$ cat src/rtl/uart_alu_pkg.sv
// uart_alu_pkg: shared FSM state encoding, protocol byte defaults, frame length and STATUS bit positions
package uart_alu_pkg;
  typedef enum logic [3:0] {
    IDLE, GET_OP, GET_A, GET_B, GET_CHK, EXEC,
    SEND_RES, WAIT_RES, SEND_STAT, WAIT_STAT, SEND_NAK, WAIT_NAK
  } state_t;
  localparam logic [7:0] SYNC_BYTE_DEF = 8'hA5;
  localparam logic [7:0] NAK_BYTE_DEF  = 8'hEE;
  localparam int FRAME_LEN = 5;
  localparam int STAT_ZERO = 0;
  localparam int STAT_OVF  = 1;
endpackage

$ cat src/rtl/uart_alu_sequencer_frame_timer.sv
// frame_timer: inter-byte timeout counter for partial frames
//   i_clk/i_reset (async active-low), i_clear restarts the count, i_enable lets it run,
//   o_expired pulses on the last allowed cycle unless a clear arrives in that same cycle
module frame_timer #(
  parameter int NB_TIMER       = 20,
  parameter int TIMEOUT_CYCLES = 1_000_000
) (
  input  logic i_clk,
  input  logic i_reset,
  input  logic i_clear,
  input  logic i_enable,
  output logic o_expired
);
  logic [NB_TIMER-1:0] r_cnt;
  logic                w_run;
  assign w_run     = i_enable && !i_clear;
  assign o_expired = w_run && (r_cnt == NB_TIMER'(TIMEOUT_CYCLES - 1));
  always_ff @(posedge i_clk or negedge i_reset)
    if (!i_reset) r_cnt <= '0;
    else          r_cnt <= w_run ? r_cnt + 1'b1 : '0;
endmodule

$ cat src/rtl/uart_alu_sequencer.sv
// uart_alu_sequencer: collects SYNC,OP,A,B,CHK frames from UART RX, drives the ALU, replies RESULT+STATUS or NAK via TX
//   i_clk, i_reset (async active-low); RX: i_rx_data/i_rx_done; TX: o_tx_start/o_tx_data/i_tx_done
//   ALU: o_alu_OP/o_alu_A/o_alu_B out, i_alu_res/i_alu_zero/i_alu_ovf in; o_busy, o_err_cnt (saturating)
module uart_alu_sequencer
  import uart_alu_pkg::*;
#(
  parameter int                 NB_DATA        = 8,
  parameter int                 NB_ALU_OP      = 6,
  parameter logic [NB_DATA-1:0] SYNC_BYTE      = SYNC_BYTE_DEF,
  parameter logic [NB_DATA-1:0] NAK_BYTE       = NAK_BYTE_DEF,
  parameter int                 TIMEOUT_CYCLES = 1_000_000,
  parameter int                 NB_TIMER       = 20
) (
  input  logic                 i_clk,
  input  logic                 i_reset,
  input  logic [NB_DATA-1:0]   i_rx_data,
  input  logic                 i_rx_done,
  input  logic                 i_tx_done,
  input  logic [NB_DATA-1:0]   i_alu_res,
  input  logic                 i_alu_zero,
  input  logic                 i_alu_ovf,
  output logic                 o_tx_start,
  output logic [NB_DATA-1:0]   o_tx_data,
  output logic [NB_ALU_OP-1:0] o_alu_OP,
  output logic [NB_DATA-1:0]   o_alu_A,
  output logic [NB_DATA-1:0]   o_alu_B,
  output logic                 o_busy,
  output logic [7:0]           o_err_cnt
);
  state_t             r_state;
  logic [NB_DATA-1:0] r_op, r_a, r_b, r_status, w_status;
  logic               w_get, w_expired;
  logic [7:0]         w_err_next;
  assign w_get      = r_state inside {GET_OP, GET_A, GET_B, GET_CHK};
  assign o_busy     = r_state != IDLE;
  assign o_tx_start = r_state inside {SEND_RES, SEND_STAT, SEND_NAK};
  assign w_err_next = &o_err_cnt ? o_err_cnt : o_err_cnt + 8'd1;
  always_comb begin
    w_status            = '0;
    w_status[STAT_ZERO] = i_alu_zero;
    w_status[STAT_OVF]  = i_alu_ovf;
  end
  frame_timer #(.NB_TIMER(NB_TIMER), .TIMEOUT_CYCLES(TIMEOUT_CYCLES)) u_timer (
    .i_clk    (i_clk),
    .i_reset  (i_reset),
    .i_clear  (i_rx_done),
    .i_enable (w_get),
    .o_expired(w_expired)
  );
  // w_expired is already masked by i_rx_done, so a byte on the expiry cycle is taken normally
  always_ff @(posedge i_clk or negedge i_reset)
    if (!i_reset) begin
      r_state   <= IDLE;
      r_op      <= '0;
      r_a       <= '0;
      r_b       <= '0;
      r_status  <= '0;
      o_tx_data <= '0;
      o_alu_OP  <= '0;
      o_alu_A   <= '0;
      o_alu_B   <= '0;
      o_err_cnt <= '0;
    end else if (w_expired) begin
      r_state   <= IDLE;
      o_err_cnt <= w_err_next;
    end else begin
      case (r_state)
        IDLE:    if (i_rx_done && i_rx_data == SYNC_BYTE) r_state <= GET_OP;
        GET_OP:  if (i_rx_done) begin r_op <= i_rx_data; r_state <= GET_A; end
        GET_A:   if (i_rx_done) begin r_a <= i_rx_data; r_state <= GET_B; end
        GET_B:   if (i_rx_done) begin r_b <= i_rx_data; r_state <= GET_CHK; end
        GET_CHK:
          if (i_rx_done) begin
            if (i_rx_data == (r_op ^ r_a ^ r_b)) begin
              o_alu_OP <= r_op[NB_ALU_OP-1:0];
              o_alu_A  <= r_a;
              o_alu_B  <= r_b;
              r_state  <= EXEC;
            end else begin
              o_tx_data <= NAK_BYTE;
              o_err_cnt <= w_err_next;
              r_state   <= SEND_NAK;
            end
          end
        EXEC: begin
          r_status  <= w_status;
          o_tx_data <= i_alu_res;
          r_state   <= SEND_RES;
        end
        SEND_RES:  r_state <= WAIT_RES;
        WAIT_RES:  if (i_tx_done) begin o_tx_data <= r_status; r_state <= SEND_STAT; end
        SEND_STAT: r_state <= WAIT_STAT;
        WAIT_STAT: if (i_tx_done) r_state <= IDLE;
        SEND_NAK:  r_state <= WAIT_NAK;
        WAIT_NAK:  if (i_tx_done) r_state <= IDLE;
        default:   r_state <= IDLE;
      endcase
    end
endmodule

$ cat config.mk
export PLATFORM = asap7
export DESIGN_NAME = uart_alu_sequencer
export DESIGN_NICKNAME = d
export VERILOG_FILES = /design/src/rtl/uart_alu_pkg.sv /design/src/rtl/uart_alu_sequencer_frame_timer.sv /design/src/rtl/uart_alu_sequencer.sv
export SDC_FILE = /design/constraint.sdc
export NUM_CORES = 1
export LEC_CHECK = 0
export BUFFER_PORTS_ARGS = -buffer_cell BUFx4_ASAP7_75t_R
export CORE_MARGIN = 1
export CORE_UTILIZATION = 45
export CORNER = TC
export DETAILED_ROUTE_END_ITERATION = 7
export GPL_TIMING_DRIVEN = 0
export PLACE_DENSITY = 0.73
export SYNTH_ARGS = -nofsm -noshare
export SYNTH_HDL_FRONTEND = slang
export SYNTH_HIERARCHICAL = 1
export SYNTH_MINIMUM_KEEP_SIZE = 0
export SYNTH_SLANG_ARGS = --single-unit
$ cat constraint.sdc
# times in ps, capacitances in fF
create_clock -name i_clk -period 535 [get_ports i_clk]
set_input_delay 107 -clock i_clk [delete_from_list [all_inputs] [get_ports i_clk]]
set_output_delay 107 -clock i_clk [all_outputs]
set_load 3 [all_outputs]
## After elaboration in Yosys (flattened, before gate mapping)

Cells that the tools add are included.

| word-level totals | value |
|---|---|
| output and inout bits | 40 |
| bits of input ports | 22 |
| word-level logic and storage cells | 82 |
| register bits | 88 |

| cells by class | value |
|---|---|
| bitwise operators | 3 |
| reductions and logical operators | 21 |
| equal/unequal tests | 25 |
| multiplexer cells | 20 |
| add/sub/neg operators | 2 |

Operators by type and width:

| operator | count |
|---|---|
| $mux W8 | 8 |
| $pmux W4 S11 | 1 |
| $mux W4 | 9 |
| $pmux W8 S3 | 1 |
| $add A20 B1 Y20 const B | 1 |
| $eq A20 B20 Y1 const B | 1 |
| $mux W20 | 1 |
| $ne A3 B2 Y1 const B | 6 |
| $eq A4 B3 Y1 const B | 4 |
| $eq A4 B4 Y1 const B | 4 |
| $xor A8 B8 Y8 | 2 |
| $reduce_and A3 Y1 | 4 |
| $add A8 B1 Y8 const B | 1 |
| $eq A4 B2 Y1 const B | 2 |
| $eq A8 B8 Y1 | 1 |
| $eq A8 B8 Y1 const B | 1 |
| $reduce_and A8 Y1 | 1 |
| $reduce_bool A4 Y1 | 2 |
| $reduce_and A7 Y1 | 1 |
| $ne A2 B2 Y1 const B | 3 |
| $reduce_bool A3 Y1 | 2 |
| $reduce_and A5 Y1 | 1 |
| $eq A4 B1 Y1 const B | 1 |
| $logic_not A4 Y1 | 1 |
| other kinds (9) | 12 |

## Logic depth before layout (Yosys ltp)

Gate-level depths: netlist (run 1).

| logic depth | value |
|---|---|
| word-level depth | 7 |
| depth in mapped cells | 11 |
| mapped depth without buffers | 9 |

## Hierarchy

Netlist (run 1), hierarchy kept.

By module, submodules not included:

| module | sequential area each (um2) | area an instance (um2) | cells each | times used |
|---|---|---|---|---|
| uart_alu_sequencer | 25.777 | 55.448 | 366 | 1 |
| frame_timer | 7.582 | 14.580 | 93 | 1 |

## Worst setup path after synthesis (run 1)

Ideal clock, no wire load.

| timing | value |
|---|---|
| path type | register to register |
| start | register r_state[1] |
| end | register r_a[6] |
| stages on the path, launching flop included | 12 |
| required time | 516.2 ps |
| setup slack | 133.4 ps |
| arrival | 382.8 ps |
| clock period less this slack | 401.6 ps |
| library setup time | 18.8 ps |
| path buffers | 2 |
| path through | DFFASRHQNx1 -> NAND2x1 -> OR2x2 -> AOI21x1 -> AND2x2 -> AND4x1 -> OR4x1 -> OR3x1 -> BUFx2 -> BUFx2 -> NAND2x1 -> OA21x2 |

| between the ends | value |
|---|---|
| longest elaborated chain between the ends | 6 |
| elaborated cells between the ends (all ways) | 9 |
| classes of those cells | eq/ne (4); bitwise (1); reduce/logical (4) |

Ends and longest elaborated chain:

| what | line | source |
|---|---|---|
| start, declared | uart_alu_sequencer.sv:30 | `state_t r_state;` |
| start signal, assigned | uart_alu_sequencer.sv:53 | `r_state <= IDLE;` |
| start signal, assigned | uart_alu_sequencer.sv:64 | `r_state <= IDLE;` |
| start signal, assigned | uart_alu_sequencer.sv:68 | `IDLE: if (i_rx_done && i_rx_data == SYNC_BYTE) r_state <= GET_OP;` |
| $eq A4 B1 Y1 (tied with other cells) | uart_alu_sequencer.sv:34 | `assign w_get = r_state inside {GET_OP, GET_A, GET_B, GET_CHK};` |
| $reduce_bool A4 Y1 * | uart_alu_sequencer.sv:34 |  |
| named net w_get | uart_alu_sequencer.sv:32 | `logic w_get, w_expired;` |
| $logic_and A1 B1 Y1 * | uart_alu_sequencer_frame_timer.sv:16 | `assign w_run = i_enable && !i_clear;` |
| $logic_and A1 B1 Y1 * | uart_alu_sequencer_frame_timer.sv:17 | `assign o_expired = w_run && (r_cnt == NB_TIMER'(TIMEOUT_CYCLES - 1));` |
| named net w_expired | uart_alu_sequencer.sv:32 |  |
| $not A1 Y1 (no line) * | - |  |
| $reduce_and A3 Y1 (no line) * | - |  |
| end signal, assigned | uart_alu_sequencer.sv:55 | `r_a <= '0;` |
| end signal, assigned | uart_alu_sequencer.sv:70 | `GET_A: if (i_rx_done) begin r_a <= i_rx_data; r_state <= GET_B; end` |
| end, declared | uart_alu_sequencer.sv:31 | `logic [NB_DATA-1:0] r_op, r_a, r_b, r_status, w_status;` |

Mark *: on every way through the listed nets, which the timed path passes. The rest lies on a longest branch.
A chain may end at the register's enable or synchronous reset.

## Worst setup path in the final report (run 1)

Ends and elaborated chain as after synthesis.

==> out/qor.csv, run 1 <==
metric;value;unit
status;completed;
Avg WL per Cell;1.80;um
Design Area, Final;84.4;um2
Via Count;4609;
synth top area cells;DFFASRHQNx1 (48%), OA21x2 (5.5%), NAND2x1 (5.4%), AOI21x1 (4.8%), AND2x4 (4.2%);
Vias/cell;6.48;
Worst Setup End Kind;flip-flop;
M3 wire length;619;um
hpwl dp;946;um
Final #Nets;639;
number of I/O pins;62;
Final Hold Viols;0;
Worst-Skew Late Latency;65;ps
Die Wd;14.5;um
Reg2Reg Depth;11;
Seq/Total Area, Yosys;0.476;
final setup vio count;0;
DRT Pass-1 Iters;4;
Setup TNS;0;ps
clk_skew;5.07;ps
WL M4;101;um
Worst setup endpoint;r_a[6]$_DFFE_PN0P_;
share of cells above drive strength 1;0.332;
Final min period;452;ps
number of buffers created by CTS;9;
Least-Margin Pin Slew;276;ps
Starting Density;0.464;
initial DRC count;167;
Final Max Tran Viols;0;
Synth top area share;0.476;
Diodes inserted;0;
clock net sink count;88;
most frequent cells in the layout;DFFASRHQNx1 (88), TIEHIx1 (88), BUFx4 (70), INVx1 (54), NAND2x1 (43);
Die ar.;209;um2
number of synthesized register bits;88;
Clock Path Buffers;2;
FP Rows;45;
Max VDD drop;2.04;mV
Synth warnings;33;
Final Wtd Congestion;0.544;
crit path DAT;499;ps
Synth-to-Final Area Change;20.5;%
R2R Path End;r_a[6]$_DFFE_PN0P_;
Post-CTS Repair Setup Buffers;0;
GRT Residual Overflow;0;
Static Leak;70.6;nW
Worst EP required;582;ps
wl on M2;510;um
CP startpoint kind;flip-flop;
CTS-repair resized insts;0;
dpl cell area;82.6;um2
Post-Route WL;1280;um
power density cells;8850;mW/mm2
Clock transition at path regs;24;ps
Highest Signal Layer;M5;
Mapped Area;70.0;um2
vias in the first global route;4399;
Routed Antenna Nets;0;
max_cap viols;0;
syn_area_per_cell;0.153;um2
fmax;2.21;GHz
# DRC;0;
worst-path fanout max;10;
crit path from;r_state[1]$_DFFE_PN0P_;
count of different cell masters after synthesis;31;
crit share post-route;0.845;
Synth area leader;DFFASRHQNx1;
unrepaired setup endpoints after global routing;no;
first-pass GRT wire length;2110;um
Rel. slew slack;0.137;
gr usage total;0.0773;
CTS Hold Bufs;0;
Core ar.;151;um2
pin count of the biggest net entering global routing;89;
Post-Synthesis Cells;459;
die height;14.5;um
H-tree depth;3;
Power Total;0.747;mW
setup slack, reg-to-reg;83;ps
Setup Crit Path Kind;reg2reg;
CTS tree;built;
port bufs;61;
Hold Crit Class;reg2reg;
Reg-to-Reg Start;r_state[1]$_DFFE_PN0P_;
clock root cell;BUFx4;
## kinds of logic (layout without fill, tap and decap cells)
group                  after synthesis  after routing  synth area share
flip-flops                          88             88             0.476
XOR/XNOR                            32             32            0.0760
AND/OR/NAND/NOR                    146            146             0.208
AO/OA/AOI/OAI                      115            115             0.178
other                                2             88           0.00125
buffers and inverters               76            152            0.0604
## power by group
group          internal (mW)  switching [mW]  leakage [nW]
Clock                 0.0569          0.0628          2.19
Sequential             0.233          0.0463          16.3
Combinational          0.184           0.165          52.2
## how the worst min path moves through the flow
stage                              from                        to  slack, ps  cells after the start
2_1_floorplan  o_tx_data[0]$_DFFE_PN0P_  o_tx_data[0]$_DFFE_PN0P_         56                      1
3_3_place_gp   o_tx_data[1]$_DFFE_PN0P_  o_tx_data[1]$_DFFE_PN0P_         59                      1
3_5_place_dp   o_tx_data[0]$_DFFE_PN0P_  o_tx_data[0]$_DFFE_PN0P_         59                      1
4_1_cts        o_tx_data[0]$_DFFE_PN0P_  o_tx_data[0]$_DFFE_PN0P_         58                      1
5_1_grt        o_tx_data[0]$_DFFE_PN0P_  o_tx_data[0]$_DFFE_PN0P_         59                      1
6_report       o_tx_data[0]$_DFFE_PN0P_  o_tx_data[0]$_DFFE_PN0P_         57                      1
## area by class of cell
type	instances	area (um2)
Inverter	54	2.36
Clock buffer	14	1.65
Clock inverter	1	0.102
Tie cell	88	3.85
Buffer	22	1.87
Timing Repair Buffer	61	6.23
Tap cell	90	2.62
Sequential cell	88	33.4
Multi-Input combinational cell	293	32.4
Fill cell	795	66.5
## through the flow
| stage | setup WS (ps) | util | hold WS (ps) | instances |
|---|---|---|---|---|
| 6_report | 82.8 | 0.559 | 57.1 | 711 |
| 5_1_grt | 68.1 | 0.559 | 59.2 | 711 |
| 4_1_cts | 86.6 | 0.559 | 57.6 | 711 |
| 3_5_place_dp | 93.6 | 0.548 | 58.6 | 696 |
| 3_3_place_gp | 96.0 | 0.548 | 58.9 | 696 |
| 2_1_floorplan | 133 | - | 56.0 | 545 |
## layer usage
metal	track usage	up-vias
M4	0.0170	40
M2	0.185	2582
M1	-	1744
M3	0.149	243
M5	0.0291	0
M7	0	-
M6	0	0
## synth_stat cells
master	n
AO22x1	1
OR3x1	20
AOI21x1	29
OA211x2	12
OA33x2	1
AND2x4	20
NAND2x1	43
TIEHIx1	2
OAI21x1	12
OAI22x1	3
DFFASRHQNx1	88
INVx1	54
NAND3x1	1
AND4x1	7
AND3x2	4
BUFx3	3
AND5x1	3
OR5x1	5
XOR2x2	4
OA21x2	38
BUFx6f	3
AND2x2	7
OR2x2	4
NOR2x1	6
AO21x1	19
OR4x1	7
OR4x2	3
XNOR2x2	15
BUFx2	16
XNOR2x1	13
AND3x1	16
## critical path, cell delays in order, from the launching register on
cell and delay, ps:
DFFASRHQNx1 79, NAND2x1 39, OR2x2 31, AOI21x1 14
AND2x2 39, AND4x1 33, OR4x1 47, OR3x1 32
BUFx2 34, BUFx2 42, NAND2x1 17, OA21x2 24
## flip-flops by register name, indices dropped and copies added, names as in the netlist
name	cells
r_op	8
o_err_cnt	8
o_alu_A	8
r_a	8
o_alu_B	8
o_tx_data	8
r_b	8
r_state	4
u_timer/r_cnt	20
r_status	2
o_alu_OP	6
(Power assumes the default switching activity.)
==> inputs of run 2 (changes only) <==
Clock period 535 ps to 432 ps, I/O delays scaled along.
==> out/qor.csv, run 2 (synthesis results as in run 1) <==
metric;value;unit;change
clock root cell;BUFx4;;
# DRC;0;;unchanged
Worst-Skew Late Latency;65;ps;about the same
WL M4;92;um;-8.9%
Least-Margin Pin Slew;229;ps;-47.6 ps
vias in the first global route;4402;;+0.068%
clk_skew;5.07;ps;+0.00379 ps
Starting Density;0.464;;unchanged
die height;14.5;um;unchanged
final setup margin;16.9;ps;-65.9 ps
Biggest register;u_timer/r_cnt;;
first-pass GRT wire length;2100;um;-0.52%
CTS Hold Bufs;0;;unchanged
Avg WL per Cell;1.78;um;-1.0%
crit path from;u_timer/r_cnt[0]$_DFF_PN0_;;
Post-Route WL;1260;um;-1.2%
most frequent cells in the layout;DFFASRHQNx1 (88), TIEHIx1 (88), BUFx4 (70), INVx1 (54), NAND2x1 (42);;
hpwl dp;946;um;unchanged
Static Leak;70.6;nW;about the same
Setup Crit Path Kind;reg2reg;;
combinational share of power;0.469;;+0.003
Slowest Stage Delay on Critical Path;82;ps;+3 ps
Core ar.;151;um2;unchanged
Design Area, Final;84.4;um2;about the same
Power Total;0.928;mW;+24%
max reg flops;20;;unchanged
crit share post-route;0.961;;+0.116
crit path buf inv count;3;;+1
Vias/cell;6.51;;+0.45%
Switching Fraction;0.366;;-0.000526
port bufs;61;;unchanged
Reg power frac;0.372;;about the same
critical-path cell list;OR4x2 > OR3x1 > INVx1 > AND4x1 > INVx1 > AND4x1 > BUFx2 > NAND2x1 > OA21x2;;
Setup TNS;0;ps;unchanged
Min Hold Slack;50.2;ps;-6.91 ps
Synth-to-Final Area Change;20.5;%;about the same
Reg-to-Reg Start;u_timer/r_cnt[0]$_DFF_PN0_;;
FP Rows;45;;unchanged
post-route core utilization;0.559;;about the same
status;completed;;
Routed Antenna Nets;0;;unchanged
Worst EP required;478;ps;-104 ps
dpl ws;-9.37;ps;-103 ps
worst-path fanout max;9;;-1
clock net sink count;88;;unchanged
Diodes inserted;0;;unchanged
share of cells above drive strength 1;0.332;;+0.000535
dpl cell area;82.6;um2;unchanged
slowest CP cell;DFFASRHQNx1;;
Die ar.;209;um2;unchanged
Worst Setup End Kind;flip-flop;;
Final #Nets;638;;-0.16%
power density cells;11000;mW/mm2;+24%
final setup vio count;0;;unchanged
Crit path max-delay family;simple AND/OR/NAND/NOR gates;;
unrepaired setup endpoints after global routing;no;;
Clock Path Buffers;2;;unchanged
Hold Crit Class;in2reg;;
DRT Pass-1 Iters;4;;unchanged
M3 wire length;614;um;-0.81%
switching power;0.340;mW;+24%
fmax;2.41;GHz;+8.9%
initial DRC count;167;;unchanged
Die Wd;14.5;um;unchanged
H-tree depth;3;;unchanged
number of I/O pins;62;;unchanged
number of buffers created by CTS;9;;unchanged
crit path DAT;461;ps;-38 ps
Final Wtd Congestion;0.544;;unchanged
Final Max Tran Viols;0;;unchanged
CP startpoint kind;flip-flop;;
gr usage total;0.0767;;-0.000602
GRT Residual Overflow;0;;unchanged
CTS tree;built;;
hold path startpoint;i_alu_ovf;;
Final min period;415;ps;-37.1 ps
Rel. slew slack;0.286;;+0.149
placed insts;696;;unchanged
Internal Pwr Total;0.588;mW;+24%
Clk network pwr share;0.159;;about the same
Max VDD drop;2.61;mV;+28%
Via Count;4623;;+0.30%
wl on M2;509;um;-0.20%
pin count of the biggest net entering global routing;89;;unchanged
max_cap viols;0;;unchanged
Final Hold Viols;0;;unchanged
fin cells;710;;-0.14%
Clock transition at path regs;26;ps;about the same
## run 2: cell count changes in the layout (fill, tap and decap cells not counted)
cell     change
BUFx2        -4
BUFx3        +3
NAND2x1      -1
NAND2x2      +1
## run 2: power groups by stage
stage	registers (mW)	clock network [mW]	logic, mW
after global routing	0.349	0.158	0.456
final	0.345	0.148	0.435
after detailed placement	0.353	0	0.432
after floorplan	0.344	0	0.361
after CTS	0.346	0.151	0.436
after global placement	0.351	0	0.426
## run 2: worst paths after layout
check / slack [ps] / cells after the start / end
max: 17 / 9 / o_tx_data[7]$_DFFE_PN0P_
min: 50 / 2 / r_status[1]$_DFFE_PN0P_
max reg2reg: 17 / 9 / o_tx_data[7]$_DFFE_PN0P_
min reg2reg: 57 / 1 / o_tx_data[0]$_DFFE_PN0P_
max in group asynchronous: 315 / 1 / r_b[7]$_DFFE_PN0P_
min in group asynchronous: 57 / 1 / o_err_cnt[1]$_DFFE_PN0P_
## run 2: worst reg2reg max path: cells and delay by family (launching register included)
kind                   cells  stage delay (ps)
flip-flops                 1               82
AND/OR/NAND/NOR            5              210
AO/OA/AOI/OAI              1               35
buffers and inverters      3               70
## run 2: layer usage
layer	global-route usage	part of all wire
M2	0.183	0.40
M3	0.148	0.49
M4	0.0170	0.073
M5	0.0291	0.036
M6	0	0
M7	0	0
## run 2: final cells by class
| cell class | count | area, um2 |
|---|---|---|
| Inverter | 54 | 2.36 |
| Sequential cell | 88 | 33.4 |
| Buffer | 19 | 1.66 |
| Tie cell | 88 | 3.85 |
| Fill cell | 798 | 66.5 |
| Multi-Input combinational cell | 293 | 32.4 |
| Clock inverter | 1 | 0.102 |
| Clock buffer | 14 | 1.65 |
| Tap cell | 90 | 2.62 |
| Timing Repair Buffer | 63 | 6.40 |
## run 2: what timing repair did
item | 4_1_cts | 5_1_grt
pin swaps | 1 | 0
cloned | 0 | 0
setup buffers | 1 | 1
gates resized for setup | 2 | 0
setup endpoints to repair | 6 | 4
==> inputs of run 3 (changes only) <==
Settings changed: CORE_MARGIN 1 to 1.5, CORE_UTILIZATION 45 to 50, PLACE_DENSITY 0.73 to 0.79.
==> out/qor.csv, run 3 (synthesis results as in run 1) <==
metric;value;unit;change
CTS tree;built;;
Clock transition at path regs;25;ps;about the same
Clock Path Buffers;2;;unchanged
CTS Hold Bufs;0;;unchanged
gr usage total;0.0721;;-0.00463
Diodes inserted;0;;unchanged
FP Rows;43;;-4.4%
initial DRC count;162;;-3.0%
final setup vio count;0;;unchanged
Routed Antenna Nets;0;;unchanged
number of buffers created by CTS;9;;unchanged
H-tree depth;3;;unchanged
port bufs;61;;unchanged
Core ar.;137;um2;-9.4%
status;completed;;
first-pass GRT wire length;2110;um;+0.29%
# DRC;0;;unchanged
Setup Crit Path Kind;reg2reg;;
area occupied by multi-input gates;32.4;um2;unchanged
Power Total;0.918;mW;-1.1%
max reg flops;20;;unchanged
Biggest register;u_timer/r_cnt;;
Die ar.;220;um2;+5.0%
DRT Pass-1 Iters;4;;unchanged
fmax;2.41;GHz;about the same
hpwl dp;946;um;about the same
max_cap viols;0;;unchanged
Final #Nets;637;;-0.16%
GRT Residual Overflow;0;;unchanged
Via Count;4670;;+1.0%
Final Wtd Congestion;0.542;;-0.40%
crit path from;u_timer/r_cnt[0]$_DFF_PN0_;;
crit share post-route;0.961;;about the same
Setup TNS;0;ps;unchanged
clk_skew;5.38;ps;+0.309 ps
Avg WL per Cell;1.79;um;+0.65%
CP startpoint kind;flip-flop;;
die height;14.8;um;+2.5%
crit path DAT;463;ps;+2 ps
fill count;719;;-9.9%
unrepaired setup endpoints after global routing;no;;
Vias/cell;6.61;;+1.6%
Worst-Skew Late Latency;67;ps;+2 ps
Worst Setup End Kind;flip-flop;;
clock root cell;BUFx4;;
Max VDD drop;4.11;mV;+58%
Starting Density;0.512;;+0.0483
Die Wd;14.8;um;+2.5%
pin count of the biggest net entering global routing;89;;unchanged
power density cells;10900;mW/mm2;-0.64%
most frequent cells in the layout;DFFASRHQNx1 (88), TIEHIx1 (88), BUFx4 (70), INVx1 (54), NAND2x1 (42);;
Final Max Tran Viols;0;;unchanged
clock net sink count;88;;unchanged
Final min period;415;ps;+0.241 ps
Rel. slew slack;0.0350;;-0.251
vias in the first global route;4360;;-0.95%
Static Leak;70.2;nW;-0.59%
Reg-to-Reg Start;u_timer/r_cnt[0]$_DFF_PN0_;;
share of cells above drive strength 1;0.332;;unchanged
Hold Crit Class;in2async;;
Final Hold Viols;0;;unchanged
number of I/O pins;62;;unchanged
Worst EP required;480;ps;about the same
Post-Route WL;1260;um;about the same
Synth-to-Final Area Change;20.0;%;
worst-path fanout max;9;;unchanged
FF+latch area;33.4;um2;unchanged
Least-Margin Pin Slew;309;ps;+80.2 ps
-- run 3: cell types whose count changed in the layout (fill, tap and decap cells not counted), sizes merged --
cell  before  now
INV       55   58
BUF       96   93
-- run 3: where the power goes --
group | switching, mW | internal, mW
Sequential | 0.0573 | 0.288
Combinational | 0.206 | 0.229
Clock | 0.0824 | 0.0562
-- run 3: routing by layer --
metal / part of all wire / track usage / vias to the layer above / routed length [um]
M1: - / - / 1744 / -
M2: 0.38 / 0.169 / 2589 / 485
M3: 0.49 / 0.136 / 287 / 619
M4: 0.087 / 0.0193 / 50 / 110
M5: 0.039 / 0.0302 / 0 / 49
M6: 0 / 0 / 0 / 0
M7: 0 / 0 / - / 0
-- run 3: worst max-delay path, stage by stage (launching register included) --
cell,delay [ps]
DFFASRHQNx1,83
OR4x2,60
OR3x1,41
INVx1,13
AND4x1,45
INVx1,28
AND4x1,25
BUFx2,29
NAND2x1,38
OA21x2,34
-- run 3: what timing repair did --
item,4_1_cts,5_1_grt
hold endpoints to repair,0,0
resized for setup,2,0
endpoints found under the setup margin,6,4
setup buffers,1,0
-- run 3: area by class of cell --
type | count | area share
Sequential cell | 88 | 0.397
Multi-Input combinational cell | 293 | 0.386
Timing Repair Buffer | 62 | 0.0751
Tie cell | 88 | 0.0458
Tap cell | 86 | 0.0298
Inverter | 54 | 0.0281
Buffer | 19 | 0.0198
Clock buffer | 12 | 0.0151
Clock inverter | 4 | 0.00399
-- run 3: worst paths after layout --
kind,end,slack (ps),depth (start not counted)
worst max-delay path,o_tx_data[6]$_DFFE_PN0P_,17,9
worst min-delay path,o_alu_A[5]$_DFFE_PN0P_,42,1
worst max register to register,o_tx_data[6]$_DFFE_PN0P_,17,9
worst min register to register,o_tx_data[0]$_DFFE_PN0P_,58,1
max in group asynchronous,o_alu_B[3]$_DFFE_PN0P_,302,1
min in group i_clk,r_status[1]$_DFFE_PN0P_,48,2
-- run 3: through the flow --
stage	hold WS, ps	util	cells	setup slack, ps	cell area [um2]
final	41.8	0.615	706	16.6	84.1
after global routing	42.3	0.615	706	1.81	84.1
after CTS	45.4	0.616	708	2.07	84.2
after detailed placement	59.4	0.604	692	-11.1	82.5
after global placement	58.7	0.604	692	-7.51	82.5
after floorplan	56.0	-	545	30.4	73.8
